--- src/rtl/nco_pkg.sv ---
// Shared NCO definitions: sweep controller state type and default accumulator width.
package nco_pkg;

  localparam int unsigned ACC_W_DEFAULT = 32;
  localparam int unsigned SAW_W         = 16;

  typedef enum logic [1:0] {
    ST_IDLE  = 2'd0,
    ST_SWEEP = 2'd1,
    ST_HOLD  = 2'd2
  } sweep_state_t;

endpackage

--- src/rtl/phase_acc.sv ---
// Phase accumulator: adds i_inc on each enabled clock, wrapping modulo 2^W.
module phase_acc #(
  parameter int W = 32
) (
  input  logic         i_clk,
  input  logic         i_rst_n,
  input  logic         i_en,
  input  logic [W-1:0] i_inc,
  output logic [W-1:0] o_acc
);

  logic [W-1:0] r_acc;

  always_ff @(posedge i_clk) begin
    if (!i_rst_n) begin
      r_acc <= '0;
    end else if (i_en) begin
      r_acc <= r_acc + i_inc;
    end
  end

  assign o_acc = r_acc;

endmodule

--- src/rtl/saw_sweep.sv ---
// Linear frequency sweep around a phase accumulator; o_saw is the accumulator's top 16 bits.
module saw_sweep
  import nco_pkg::*;
#(
  parameter int ACC_W = ACC_W_DEFAULT,
  parameter int OUT_W = 16
) (
  input  logic             i_clk,
  input  logic             i_rst_n,
  input  logic             i_tick,
  input  logic             i_start,
  input  logic             i_abort,
  input  logic [ACC_W-1:0] i_fcw_start,
  input  logic [ACC_W-1:0] i_fcw_stop,
  input  logic [ACC_W-1:0] i_fcw_step,
  input  logic [15:0]      i_dwell,
  output logic [15:0]      o_saw,
  output logic             o_busy,
  output logic             o_done
);

  sweep_state_t r_state;
  sweep_state_t w_state_nx;

  logic [ACC_W-1:0] r_fcw;
  logic [ACC_W-1:0] r_stop;
  logic [ACC_W-1:0] r_step;
  logic [15:0]      r_dwell;
  logic [15:0]      r_dwell_cnt;
  logic             r_done;

  logic             w_params_ok;
  logic             w_start_ok;
  logic             w_dwell_hit;
  logic [ACC_W:0]   w_next_fcw;
  logic             w_reach_stop;
  logic             w_sweep_end;
  logic             w_hold_entry;
  logic [ACC_W-1:0] w_inc;
  logic [ACC_W-1:0] w_acc;

  assign w_params_ok  = (i_fcw_stop > i_fcw_start) && (i_fcw_step != '0);
  assign w_start_ok   = i_start && !i_abort && (r_state != ST_SWEEP);
  assign w_dwell_hit  = (r_dwell_cnt == r_dwell);
  // One extra bit so a step past 2^ACC_W still compares as reaching stop.
  assign w_next_fcw   = {1'b0, r_fcw} + {1'b0, r_step};
  assign w_reach_stop = (w_next_fcw >= {1'b0, r_stop});
  assign w_sweep_end  = (r_state == ST_SWEEP) && i_tick && w_dwell_hit && w_reach_stop;

  // State register
  always_ff @(posedge i_clk) begin
    if (!i_rst_n) begin
      r_state <= ST_IDLE;
      r_done  <= 1'b0;
    end else begin
      r_state <= w_state_nx;
      r_done  <= w_hold_entry;
    end
  end

  // Next-state logic
  always_comb begin
    w_state_nx = r_state;
    if (i_abort) begin
      w_state_nx = ST_IDLE;
    end else begin
      case (r_state)
        ST_IDLE, ST_HOLD: begin
          if (i_start) begin
            w_state_nx = w_params_ok ? ST_SWEEP : ST_HOLD;
          end
        end
        ST_SWEEP: begin
          if (w_sweep_end) begin
            w_state_nx = ST_HOLD;
          end
        end
        default: w_state_nx = ST_IDLE;
      endcase
    end
  end

  // Output logic
  always_comb begin
    o_busy       = (r_state == ST_SWEEP);
    w_hold_entry = !i_abort && ((w_start_ok && !w_params_ok) || w_sweep_end);
  end

  // Tuning word, dwell counter and latched sweep parameters
  always_ff @(posedge i_clk) begin
    if (!i_rst_n) begin
      r_fcw       <= '0;
      r_stop      <= '0;
      r_step      <= '0;
      r_dwell     <= '0;
      r_dwell_cnt <= '0;
    end else if (w_start_ok) begin
      if (w_params_ok) begin
        r_stop      <= i_fcw_stop;
        r_step      <= i_fcw_step;
        r_dwell     <= i_dwell;
        r_fcw       <= i_fcw_start;
        r_dwell_cnt <= '0;
      end else begin
        r_fcw <= i_fcw_stop;
      end
    end else if (!i_abort && (r_state == ST_SWEEP) && i_tick) begin
      if (w_dwell_hit) begin
        r_dwell_cnt <= '0;
        r_fcw       <= w_reach_stop ? r_stop : w_next_fcw[ACC_W-1:0];
      end else begin
        r_dwell_cnt <= r_dwell_cnt + 16'd1;
      end
    end
  end

  // The adder sees the registered fcw, so a step takes effect on the following tick.
  assign w_inc = (r_state == ST_IDLE) ? i_fcw_start : r_fcw;

  phase_acc #(
    .W (ACC_W)
  ) u_phase_acc (
    .i_clk   (i_clk),
    .i_rst_n (i_rst_n),
    .i_en    (i_tick),
    .i_inc   (w_inc),
    .o_acc   (w_acc)
  );

  assign o_saw  = w_acc[ACC_W-1 -: OUT_W];
  assign o_done = r_done;

endmodule

--- config.mk ---
export PLATFORM = ihp-sg13g2
export DESIGN_NAME = saw_sweep
export DESIGN_NICKNAME = d
export VERILOG_FILES = /design/src/rtl/nco_pkg.sv /design/src/rtl/phase_acc.sv /design/src/rtl/saw_sweep.sv
export SDC_FILE = /design/constraint.sdc
export NUM_CORES = 1
export LEC_CHECK = 0
export ABC_AREA = 0
export BUFFER_PORTS_ARGS = -buffer_cell sg13g2_buf_1
export CAP_MARGIN = 15
export CORE_ASPECT_RATIO = 1.1
export CORE_MARGIN = 22
export CORE_UTILIZATION = 56
export DETAILED_ROUTE_END_ITERATION = 8
export GPL_TIMING_DRIVEN = 0
export PLACE_DENSITY = 0.76
export SETUP_SLACK_MARGIN = 0.02
export SLEW_MARGIN = 20
export SYNTH_ARGS = -nofsm -noshare
export SYNTH_HDL_FRONTEND = slang
export SYNTH_HIERARCHICAL = 1
export SYNTH_SLANG_ARGS = --single-unit
export TNS_END_PERCENT = 100
--- constraint.sdc ---
create_clock -name i_clk -period 2.73 [get_ports i_clk]
set_input_delay 0.273 -clock i_clk [delete_from_list [all_inputs] [get_ports i_clk]]
set_output_delay 0.273 -clock i_clk [all_outputs]
set_load 0.01 [all_outputs]
; Yosys cells after proc, flatten, opt, wreduce, memory -nomap -nowiden
; Cells that the tools add are included.
[word_totals]
output_inout_bits = 18
inputBits = 117
regBits = 163
[op_classes]
bitwise = 1
n_mux = 14
reduce_logical = 23
add_sub_neg = 3
order_cmp = 2
n_eq_ne = 7
[ops]
columns = op, n
row1 = 2-to-1 mux 32 bit, 6
row2 = 2-to-1 mux 16 bit, 4
row3 = adder 32 x 32 -> 33 bit, 1
row4 = greater-or-equal comparator 33 x 32 -> 1 bit, 1
row5 = adder 32 bit, 1
row6 = greater-than comparator 32 bit, 1
row7 = nonzero test 32 bit, 1
row8 = adder 16 x 1 -> 16 bit (second input constant), 1
row9 = == test 16 bit, 1
row10 = logical AND 1 bit, 10
row11 = AND reduction 2 bit, 4
row12 = 2-to-1 mux 2 bit, 3
row13 = inequality test 2 x 1 -> 1 bit (second input constant), 2
row14 = inequality test 2 bit (second input constant), 2
row15 = one-hot mux 2 bit (2 select lines), 1
row16 = nonzero test 2 bit, 2
row17 = OR reduction 2 bit, 2
row18 = == test 2 x 1 -> 1 bit (second input constant), 1
row19 = == test 2 bit (second input constant), 1
row20 = logical NOT 1 bit, 2
row21 = logical NOT 2 bit, 1
row22 = logical OR 1 bit, 1
row23 = NOT 1 bit, 1

; Longest topological paths before layout
; Gate-level depths: netlist (run 1).
[logic_depth]
depth_word = 6
mapped_depth = 25
depth_no_buf = 16

; By module
; The synthesis (run 1) kept the hierarchy.
[by_module_without_submodules]
columns = module, seq_area_each_um2, area_per_inst_um2, n_inst, cells_per_inst
row1 = saw_sweep, 6417.5, 22071.2, 1, 1635
row2 = phase_acc, 1567.6, 5067.2, 1, 388

; Worst setup path after synthesis (run 1)
; No wires, ideal clock.
[synth_path]
kind = register to register
startpoint = register r_fcw[11]
endpoint = register r_fcw[1]
required_ns = 2.592
arrival_ns = 2.706
setup_ns = 0.138
path_buffers = 6
setup_slack_ns = -0.114
path_stages_with_launch = 23
path_cell_list = dfrbpq_1 -> buf_4 -> xor2_1 -> buf_2 -> and2_1 -> buf_2 -> nand3b_1 -> or2_1 -> o21ai_1 -> buf_8 -> a221oi_1 -> or3_2 -> xnor2_1 -> xnor2_1 -> and4_1 -> nand4_1 -> a221oi_1 -> or3_1 -> buf_8 -> nand2_2 -> buf_8 -> mux2_1 -> a221oi_1
[synth_via]
elab_chain_cells = 6
[synth_lines]
columns = element, line_no
row1 = start: declaration, saw_sweep.sv:25  ; logic [ACC_W-1:0] r_fcw;
row2 = start signal: assignment, saw_sweep.sv:102  ; r_fcw <= i_fcw_start;
row3 = start signal: assignment, saw_sweep.sv:105  ; r_fcw <= i_fcw_stop;
row4 = start signal: assignment, saw_sweep.sv:110  ; r_fcw <= w_reach_stop ? r_stop : w_next_fcw[ACC_W-1:0];
row5 = adder 32 x 32 -> 33 bit, saw_sweep.sv:46  ; assign w_next_fcw = {1'b0, r_fcw} + {1'b0, r_step};
row6 = greater-or-equal comparator 33 x 32 -> 1 bit, saw_sweep.sv:47  ; assign w_reach_stop = (w_next_fcw >= {1'b0, r_stop});
row7 = 2-to-1 mux 32 bit, saw_sweep.sv:110
row8 = 2-to-1 mux 32 bit, saw_sweep.sv:108  ; if (w_dwell_hit) begin
row9 = 2-to-1 mux 32 bit, saw_sweep.sv:107  ; end else if (!i_abort && (r_state == ST_SWEEP) && i_tick) begin
row10 = 2-to-1 mux 32 bit, saw_sweep.sv:97  ; end else if (w_start_ok) begin
; Every way passes these cells. The select of a mux whose other input is x is not followed.
; A chain may end at the register's enable or synchronous reset.

; Worst setup path in the final report (run 1)
[layout_path]
startpoint = register r_fcw[1]
endpoint = register r_fcw[4]
[layout_via]
elab_chain_cells = 6
[layout_lines]
columns = element, line_no
row1 = adder 32 x 32 -> 33 bit (*), saw_sweep.sv:46
row2 = greater-or-equal comparator 33 x 32 -> 1 bit, saw_sweep.sv:47
row3 = 2-to-1 mux 32 bit (*), saw_sweep.sv:110
row4 = 2-to-1 mux 32 bit (*), saw_sweep.sv:108
row5 = 2-to-1 mux 32 bit (*), saw_sweep.sv:107
row6 = 2-to-1 mux 32 bit (*), saw_sweep.sv:97
; Mark *: on every way between the ends. The rest lies on a longest branch, timed or not. The select of a mux whose other input is x is not followed.

==> flow_metrics.env, run 1 <==
export IMPL_count_of_endpoints_failing_hold_in_the_final_timing_report=0
export IMPL_fanout_violations=1
export IMPL_worst_slew_pin_transition_ns=0.404
export IMPL_n_antenna_cell=0
export IMPL_synth_simple_gate_area_share_pct=27.1
export IMPL_die_h_um=275
export IMPL_synth_unique_cells=39
export IMPL_worst_slew_margin_rel_pct=83.9
export IMPL_cellLeakagePower_nw=1100
export IMPL_final_area_sq_um=33900
export IMPL_num_vias=16900
export IMPL_clockBufferDepth=3
export IMPL_finalSetupViolations=34
export IMPL_final_core_utilization_pct=71.2
export IMPL_cts_made_buffers=49
export IMPL_port_buffer_count=110
export IMPL_tritoncts_clock_tree="done"
export IMPL_drive_gt1_share_pct=11.0
export IMPL_synth_area_per_cell_sq_um=13.4
export IMPL_initialDrtViolationCount=1585
export IMPL_timing_setup_critical_path_class="register to register"
export IMPL_timing_fmax_mhz=275
export IMPL_share_of_the_synthesized_netlist_area_taken_by_xor_and_xnor_gates_pct=7.76
export IMPL_synth_comb_area_leader="simple AND/OR/NAND/NOR gates"
export IMPL_final_min_period_over_clock_period_pct=133
export IMPL_drt_pass1_iter_count=5
export IMPL_drcViolationCount=0
export IMPL_flow_area_growth_from_synthesis_pct=24.8
export IMPL_grt_setup_unrepaired="yes"
export IMPL_clkLatencyLatePin_ns=0.38
export IMPL_clock_skew_final_ns=0.0143
export IMPL_synth_largest_area_cell="sg13g2_dfrbpq_1"
export IMPL_synthFlopType="sg13g2_dfrbpq_1"
export IMPL_max_stage_delay_ns=0.20
export IMPL_ys_top_cells_by_area="sg13g2_dfrbpq_1, sg13g2_mux2_1, sg13g2_o21ai_1"
export IMPL_min_period_ns=3.63
export IMPL_grt_usage_pct=13.8
export IMPL_synth_cells=2023
export IMPL_critical_path_slowest_cell="sg13g2_a221oi_1"
export IMPL_ctsHoldBuffers=0
export IMPL_timing_final_ws_setup_ns=-0.900
export IMPL_average_detailed_routed_wire_length_per_instance_um=30.3
export IMPL_global_route_wire_length_before_repair_mm=111
export IMPL_first_global_vias=15200
export IMPL_synth_commonest_cells="sg13g2_o21ai_1, sg13g2_nor2_1, sg13g2_dfrbpq_1, sg13g2_buf_1, sg13g2_a21oi_1"
export IMPL_hpwl_after_detailed_placement_mm=58.7
export IMPL_synthDominantCellAreaShare_pct=29.4
export IMPL_core_region_area_sq_um=47600
export IMPL_globalRoute_totalOverflow=0
export IMPL_critPathCaptureType="register"
export IMPL_clock_sink_count=163
export IMPL_num_nets_final=2715
export IMPL_nFillCells=2245
export IMPL_startpoint_type="register"
export IMPL_synth_mux_area_share_pct=9.36
export IMPL_dominant_cell_by_count_in_the_synthesized_netlist="sg13g2_o21ai_1"
export IMPL_synth_area_sq_um=27100
export IMPL_compound_gate_portion_of_the_synthesized_area_pct=16.6
export IMPL_failed_checks="max-fanout violations, negative setup slack"
export IMPL_dieArea_sq_um=69800
export IMPL_synth_yosys_seq_area_share_pct=29.4
export IMPL_multiInputGateArea_sq_um=16900
export IMPL_tapCellCount=0
export IMPL_synth_warnings=4
export IMPL_routed_via_density=6.50
export IMPL_hold_class="input pin to register"
export IMPL_maxCapViolations=0
export IMPL_path_delay_family="buffers and inverters"
export IMPL_antenna_violating_nets_post_route=0
export IMPL_timing_critical_path_required_ns=2.98
export IMPL_count_of_buffering_cells_on_the_critical_path_with_inverters_included=35
export IMPL_power_ir_vdd_worst_mv=7.36
export IMPL_wl_mm=78.7
export IMPL_antenna_found_initial=0
export IMPL_crit_path_frequent_cell="sg13g2_buf_1"
export IMPL_pin_count=135
export IMPL_clockRootBuffer="sg13g2_buf_8"
export IMPL_rows=60
export IMPL_die_width_um=254
export IMPL_drv_slew=0
export IMPL_htreeDepth=5
export IMPL_finalPower_mw=8.51
export IMPL_finalWeightedCongestion=0.534
export IMPL_placement_cell_area_sq_um=29700
export IMPL_grt_start_max_net_pins=17
export IMPL_worstPathMaxFanout=6
export IMPL_synth_seq_cells=163
export IMPL_worst_endpoint_arrival_ns=3.88
export IMPL_regArea_sq_um=8000
export IMPL_initial_core_util_pct=57.0
export IMPL_outcome="complete, but fails checks"
export IMPL_clkSlewWorstSetupHoldPaths_ns=0.03
export IMPL_power_density_nw_per_um2=251
[logic make-up (layout without fill, tap and decap cells)]
| logic type | after synthesis | in the layout |
|---|---|---|
| XOR/XNOR | 145 | 145 |
| AND/OR/NAND/NOR | 810 | 810 |
| multiplexers | 140 | 140 |
| AO/OA/AOI/OAI | 451 | 451 |
| buffers and inverters | 312 | 727 |
| flip-flops | 163 | 163 |
| other | 2 | 163 |
[worst paths after layout]
check                                 from                    end  slack, ns  cells past startpoint
worst max-delay path              r_fcw[1]               r_fcw[4]      -0.90                     41
worst min-delay path               i_rst_n  u_phase_acc/o_acc[19]       0.09                      2
worst max register to register    r_fcw[1]               r_fcw[4]      -0.90                     41
worst min register to register  r_stop[16]              r_fcw[16]       0.33                      2
[area by class of cell]
| class | instances | area share, % |
|---|---|---|
| Clock inverter | 3 | 0.0482 |
| Inverter | 77 | 1.25 |
| Sequential cell | 163 | 23.6 |
| Buffer | 222 | 6.91 |
| Multi-Input combinational cell | 1546 | 49.9 |
| Tie cell | 163 | 3.49 |
| Clock buffer | 49 | 4.44 |
| Timing Repair Buffer | 376 | 10.4 |
[through the flow]
step	setup TNS [ns]	hold WS [ns]	setup slack (ns)	instances
finish	-22.97	0.0865	-0.900	2599
global route	-28.89	0.0490	-1.12	2599
CTS	-16.43	0.0517	-0.570	2508
detailed placement	-78.87	0.300	-1.56	2369
global placement	-42.68	0.294	-0.769	2294
floorplan	-0.315	0.278	-0.0793	2184
[metal layers]
metal	wire length [um]	global-route usage [%]	part of all wire (%)	vias to the layer above
Metal1	-	-	-	8022
Metal2	36900	35.0	47	7543
Metal3	30700	19.7	39	1271
Metal4	10800	2.56	14	49
Metal5	306	0.0640	0.39	-
[where the power goes]
part	internal (mW)	switching, mW
Clock	1.74	0.890
Sequential	3.44	0.0762
Combinational	1.15	1.21
[placed cells by master (no fill, tap or decap), types with 30 or more instances in the layout]
cell / count
sg13g2_nor2_1: 168
sg13g2_buf_1: 460
sg13g2_a21oi_2: 33
sg13g2_nand2_1: 120
sg13g2_xor2_1: 54
sg13g2_a221oi_1: 43
sg13g2_mux2_1: 135
sg13g2_or2_1: 45
sg13g2_and3_1: 30
sg13g2_nor2b_1: 30
sg13g2_a22oi_1: 36
sg13g2_o21ai_1: 183
sg13g2_nand4_1: 32
sg13g2_and2_1: 118
sg13g2_buf_8: 71
sg13g2_buf_2: 61
sg13g2_a21oi_1: 128
sg13g2_inv_1: 78
sg13g2_buf_16: 32
sg13g2_nor3_1: 37
sg13g2_nand2b_1: 50
sg13g2_nand3b_1: 31
sg13g2_tiehi: 163
sg13g2_nand3_1: 47
sg13g2_xnor2_1: 91
sg13g2_dfrbpq_1: 157
[registers in the layout, indices dropped and copies added (netlist names)]
| register | flops |
|---|---|
| r_step | 32 |
| o_done | 1 |
| r_state | 2 |
| r_dwell_cnt | 16 |
| u_phase_acc/o_acc | 32 |
| r_stop | 32 |
| r_dwell | 16 |
| r_fcw | 32 |
[repair_timing]
action / in CTS / in global routing
endpoints found under the setup margin: 76 / 65
gates resized for setup: 116 / 87
pin swaps: 67 / 84
setup buffers: 99 / 96
(Power assumes the default switching activity.)
==> inputs of run 2 (changes only) <==
Settings changed: CORE_UTILIZATION 56 to 45, PLACE_DENSITY 0.76 to 0.62.
==> flow_metrics.env, run 2 (synthesis results as in run 1) <==
export IMPL_outcome="complete, but fails checks"
export IMPL_failed_checks="max-fanout violations, negative setup slack"
export IMPL_die_width_um=278
export IMPL_power_ir_vdd_worst_mv=5.14
export IMPL_timing_setup_critical_path_class="register to register"
export IMPL_port_buffer_count=110
export IMPL_min_period_ns=3.37
export IMPL_grt_usage_pct=11.9
export IMPL_timing_critical_path_required_ns=2.95
export IMPL_drive_gt1_share_pct=11.1
export IMPL_core_region_area_sq_um=59200
export IMPL_clock_sink_count=163
export IMPL_initialDrtViolationCount=1232
export IMPL_grt_setup_unrepaired="yes"
export IMPL_wl_mm=77.5
export IMPL_clkSlewWorstSetupHoldPaths_ns=0.03
export IMPL_pin_count=135
export IMPL_drcViolationCount=0
export IMPL_global_route_wire_length_before_repair_mm=112
export IMPL_timing_fmax_mhz=297
export IMPL_first_global_vias=15100
export IMPL_rows=67
export IMPL_cellLeakagePower_nw=1780
export IMPL_worst_slew_margin_rel_pct=79.3
export IMPL_tapCellCount=0
export IMPL_antenna_violating_nets_post_route=0
export IMPL_placed_cells_incl_taps=2369
export IMPL_layout_cells_most_common_list="sg13g2_buf_1, sg13g2_o21ai_1, sg13g2_nor2_1, sg13g2_tiehi, sg13g2_dfrbpq_1"
export IMPL_critPathCaptureType="register"
export IMPL_routed_via_density=6.26
export IMPL_worstPathMaxFanout=8
export IMPL_ctsHoldBuffers=0
export IMPL_power_density_nw_per_um2=249
export IMPL_finalWeightedCongestion=0.526
export IMPL_num_nets_final=2692
export IMPL_n_antenna_cell=0
export IMPL_initial_core_util_pct=45.8
export IMPL_antenna_found_initial=0
export IMPL_cts_made_buffers=49
export IMPL_hold_class="input pin to register"
export IMPL_clock_skew_final_ns=0.00987
export IMPL_hpwl_after_detailed_placement_mm=61.0
export IMPL_globalRoute_totalOverflow=0
export IMPL_num_vias=16100
export IMPL_worst_endpoint_arrival_ns=3.59
export IMPL_final_common_cell="sg13g2_buf_1"
export IMPL_htreeDepth=5
export IMPL_clkLatencyLatePin_ns=0.38
export IMPL_dieArea_sq_um=83900
export IMPL_flow_area_growth_from_synthesis_pct=23.8
export IMPL_drv_slew=0
export IMPL_grt_start_max_net_pins=17
export IMPL_clockRootBuffer="sg13g2_buf_8"
export IMPL_finalPower_mw=8.36
export IMPL_finish_cell_count_without_fillers=2576
export IMPL_ff2ff_setup_slack_ns=-0.64
export IMPL_final_area_sq_um=33600
export IMPL_placement_cell_area_sq_um=29700
export IMPL_timing_final_ws_setup_ns=-0.642
export IMPL_worst_slew_pin_transition_ns=0.518
export IMPL_maxCapViolations=0
export IMPL_average_detailed_routed_wire_length_per_instance_um=30.1
export IMPL_drt_pass1_iter_count=5
export IMPL_clockBufferDepth=3
export IMPL_final_min_period_over_clock_period_pct=124
export IMPL_fanout_violations=1
export IMPL_startpoint_type="register"
export IMPL_die_h_um=302
export IMPL_count_of_endpoints_failing_hold_in_the_final_timing_report=0
export IMPL_tritoncts_clock_tree="done"
export IMPL_fin_setup_tns_ns=-19.22
export IMPL_finalSetupViolations=35
[run 2: cell count changes in the layout (fill, tap and decap cells not counted), moves of 4 or more]
cell | before | now
sg13g2_buf_1 | 460 | 435
sg13g2_nor2_1 | 168 | 172
sg13g2_buf_8 | 71 | 76
sg13g2_buf_16 | 32 | 28
sg13g2_nor2_2 | 15 | 11
[run 2: area by class of cell]
class / instances / area (sq um)
repair buffers: 351 / 3250
clock buffers: 49 / 1500
tie cells: 163 / 1180
flip-flops and latches: 163 / 8000
plain buffers: 224 / 2360
clock inverters: 3 / 16.3
fillers: 3396 / 25600
multi-input cells: 1546 / 16900
inverters: 77 / 423
[run 2: routing by layer]
metal   routed length (um)  vias up  GRT usage [%]
Metal2               38500     7340           30.3
Metal4                7220       10           1.14
Metal3               31800      798           17.7
Metal1                   -     7974              -
Metal5                  19        -              0
[run 2: worst paths after layout]
kind	startpoint	endpoint	depth (start not counted)
setup reg to reg	r_fcw[8]	r_fcw[10]	25
hold reg to reg	r_stop[16]	r_fcw[16]	2
setup / recovery	r_fcw[8]	r_fcw[10]	25
hold / removal	i_rst_n	u_phase_acc/o_acc[19]	2
[run 2: worst max-delay path, stage by stage (launching register included)]
cell             delay [ns]
sg13g2_dfrbpq_1        0.17
sg13g2_buf_4           0.10
sg13g2_buf_8           0.08
sg13g2_buf_8           0.07
sg13g2_xnor2_1         0.13
sg13g2_nor2_1          0.07
sg13g2_a221oi_1        0.13
sg13g2_buf_2           0.14
sg13g2_o21ai_1         0.10
sg13g2_buf_8           0.10
sg13g2_a221oi_1        0.16
sg13g2_buf_2           0.12
sg13g2_buf_1           0.08
sg13g2_xnor2_1         0.17
sg13g2_a22oi_1         0.13
sg13g2_and4_1          0.22
sg13g2_nand4_1         0.13
sg13g2_buf_4           0.11
sg13g2_a221oi_1        0.20
sg13g2_or3_1           0.18
sg13g2_buf_8           0.10
sg13g2_nand2_2         0.08
sg13g2_buf_8           0.10
sg13g2_buf_16          0.08
sg13g2_mux2_1          0.12
sg13g2_o21ai_1         0.13
[run 2: stage by stage]
step	utilization (%)	hold WS, ns	setup slack (ns)
floorplan	-	0.278	-0.0793
global placement	49.2	0.302	-0.798
detailed placement	50.1	0.304	-1.55
CTS	55.6	0.0525	-0.578
global route	56.7	0.0465	-0.829
finish	56.7	0.0810	-0.642
[run 2: where the power goes]
part	switching (mW)	total (mW)	internal (mW)
registers	0.0724	3.51	3.44
logic	1.14	2.21	1.07
clock network	0.901	2.65	1.74
[run 2: timing repair]
action / in CTS / in global routing
resized for setup: 133 / 71
pin swaps: 77 / 82
setup buffers: 109 / 64
endpoints found under the setup margin: 140 / 102
endpoints found under the hold margin: 0 / 0
==> inputs of run 3 (changes only) <==
Settings changed: MAX_ROUTING_LAYER set to Metal4.
==> flow_metrics.env, run 3 (synthesis results as in run 1) <==
export IMPL_count_of_endpoints_failing_hold_in_the_final_timing_report=0
export IMPL_drv_slew=0
export IMPL_cellLeakagePower_nw=1780
export IMPL_gr_usage_metal4_pct=1.33
export IMPL_htreeDepth=5
export IMPL_hold_class="input pin to register"
export IMPL_worst_endpoint_arrival_ns=3.59
export IMPL_timing_critical_path_required_ns=2.92
export IMPL_die_width_um=278
export IMPL_terminating_pin_of_the_worst_hold_path="u_phase_acc/o_acc[19]"
export IMPL_final_min_period_over_clock_period_pct=125
export IMPL_nFillCells=3399
export IMPL_outcome="complete, but fails checks"
export IMPL_hpwl_after_detailed_placement_mm=61.0
export IMPL_clock_skew_final_ns=0.0115
export IMPL_worst_r2r_path_depth=27
export IMPL_grt_start_max_net_pins=17
export IMPL_n_antenna_cell=0
export IMPL_globalRoute_totalOverflow=0
export IMPL_failed_checks="max-fanout violations, negative setup slack"
export IMPL_placed_cells_incl_taps=2369
export IMPL_worst_slew_pin_transition_ns=0.451
export IMPL_max_stage_delay_ns=0.22
export IMPL_initialDrtViolationCount=1345
export IMPL_finish_cell_count_without_fillers=2578
export IMPL_tapCellCount=0
export IMPL_globalRoutemetal2Util_pct=30.0
export IMPL_ff2ff_setup_slack_ns=-0.67
export IMPL_worstPathMaxFanout=8
export IMPL_average_detailed_routed_wire_length_per_instance_um=30.2
export IMPL_global_route_wire_length_before_repair_mm=112
export IMPL_tritoncts_clock_tree="done"
export IMPL_maxCapViolations=0
export IMPL_finalWeightedCongestion=0.652
export IMPL_min_delay_path_depth=2
export IMPL_core_region_area_sq_um=59200
export IMPL_fanout_violations=1
export IMPL_startpoint_type="register"
export IMPL_num_nets_final=2694
export IMPL_power_density_nw_per_um2=249
export IMPL_clkLatencyLatePin_ns=0.38
export IMPL_clock_sink_count=163
export IMPL_r2r_start="r_fcw[8]"
export IMPL_clockBufferDepth=3
export IMPL_flow_area_growth_from_synthesis_pct=23.9
export IMPL_post_place_ws_ns=-1.55
export IMPL_clockRootBuffer="sg13g2_buf_8"
export IMPL_timing_final_ws_setup_ns=-0.670
export IMPL_port_buffer_count=110
export IMPL_antenna_violating_nets_post_route=0
export IMPL_global_route_metal3_utilization_pct=17.7
export IMPL_worst_slew_margin_rel_pct=82.0
export IMPL_drt_pass1_iter_count=5
export IMPL_rows=67
export IMPL_critical_path_slowest_cell="sg13g2_a221oi_1"
export IMPL_wl_mm=77.8
export IMPL_critPathCaptureType="register"
export IMPL_timing_setup_critical_path_class="register to register"
export IMPL_clkSlewWorstSetupHoldPaths_ns=0.03
export IMPL_power_ir_vdd_worst_mv=5.15
export IMPL_grt_usage_pct=16.5
export IMPL_cts_made_buffers=49
export IMPL_timing_fmax_mhz=294
export IMPL_antenna_found_initial=0
export IMPL_crit_reg2reg_capture="r_fcw[6]"
export IMPL_num_vias=16200
export IMPL_hp_start="i_rst_n"
export IMPL_grt_setup_unrepaired="yes"
export IMPL_dieArea_sq_um=83900
export IMPL_ctsHoldBuffers=0
export IMPL_finalSetupViolations=35
export IMPL_finalPower_mw=8.36
export IMPL_top_usage_layer="Metal2"
export IMPL_min_period_ns=3.40
export IMPL_routed_via_density=6.29
export IMPL_pin_count=135
export IMPL_initial_core_util_pct=45.8
export IMPL_final_common_cell="sg13g2_buf_1"
export IMPL_die_h_um=302
export IMPL_first_global_vias=15200
export IMPL_drive_gt1_share_pct=11.1
export IMPL_layout_cells_most_common_list="sg13g2_buf_1, sg13g2_o21ai_1, sg13g2_nor2_1, sg13g2_tiehi, sg13g2_dfrbpq_1"
export IMPL_drcViolationCount=0
==> run 3: changes by cell type in the layout (fill, tap and decap cells not counted), sizes merged <==
cell,change
buf,+2
==> run 3: cell type report <==
| type | instances | area (sq um) | share of cell area [%] |
|---|---|---|---|
| Timing Repair Buffer | 353 | 3260 | 9.68 |
| Buffer | 224 | 2360 | 7.00 |
| Clock inverter | 3 | 16.3 | 0.0486 |
| Clock buffer | 49 | 1500 | 4.47 |
| Inverter | 77 | 423 | 1.26 |
| Sequential cell | 163 | 8000 | 23.8 |
| Multi-Input combinational cell | 1546 | 16900 | 50.2 |
| Tie cell | 163 | 1180 | 3.52 |
==> run 3: where the power goes <==
part | internal [mW] | switching (mW)
Sequential | 3.44 | 0.0723
Combinational | 1.06 | 1.15
Clock | 1.74 | 0.889
==> run 3: layer usage <==
metal / routed length (um) / part of all wire [%]
Metal2: 38600 / 50
Metal3: 32000 / 41
Metal4: 7240 / 9.3
Metal5: 0 / 0
==> run 3: repair_timing <==
action	CTS	global route
endpoints found under the setup margin	140	102
pin swaps	77	79
setup buffers	109	66
resized for setup	133	71
==> run 3: worst max-delay path by stage <==
| stage | from | cells after the start | to |
|---|---|---|---|
| 2_1_floorplan | r_fcw[11] | 24 | r_fcw[1] |
| 3_3_place_gp | r_fcw[0] | 20 | r_fcw[10] |
| 3_5_place_dp | r_fcw[14] | 27 | r_fcw[10] |
| 4_1_cts | r_fcw[14] | 28 | r_fcw[6] |
| 5_1_grt | r_fcw[5] | 28 | r_fcw[6] |
| 6_report | r_fcw[8] | 27 | r_fcw[6] |
==> run 3: metrics by stage <==
stage	util, %	hold WS (ns)	setup TNS (ns)	area (sq um)
after floorplan	-	0.278	-0.315	28300
after global placement	49.2	0.302	-73.64	29100
after detailed placement	50.1	0.304	-104.99	29700
after CTS	55.6	0.0525	-16.68	32900
after global routing	56.8	0.0465	-26.34	33600
final	56.8	0.0842	-20.52	33600
==> run 3: worst max-delay path: cells and delay by family (launching register included) <==
kind	cells	cell delay (ns)
AO/OA/AOI/OAI	10	1.27
buffers and inverters	13	1.22
AND/OR/NAND/NOR	3	0.41
XOR/XNOR	1	0.13
flip-flops	1	0.17
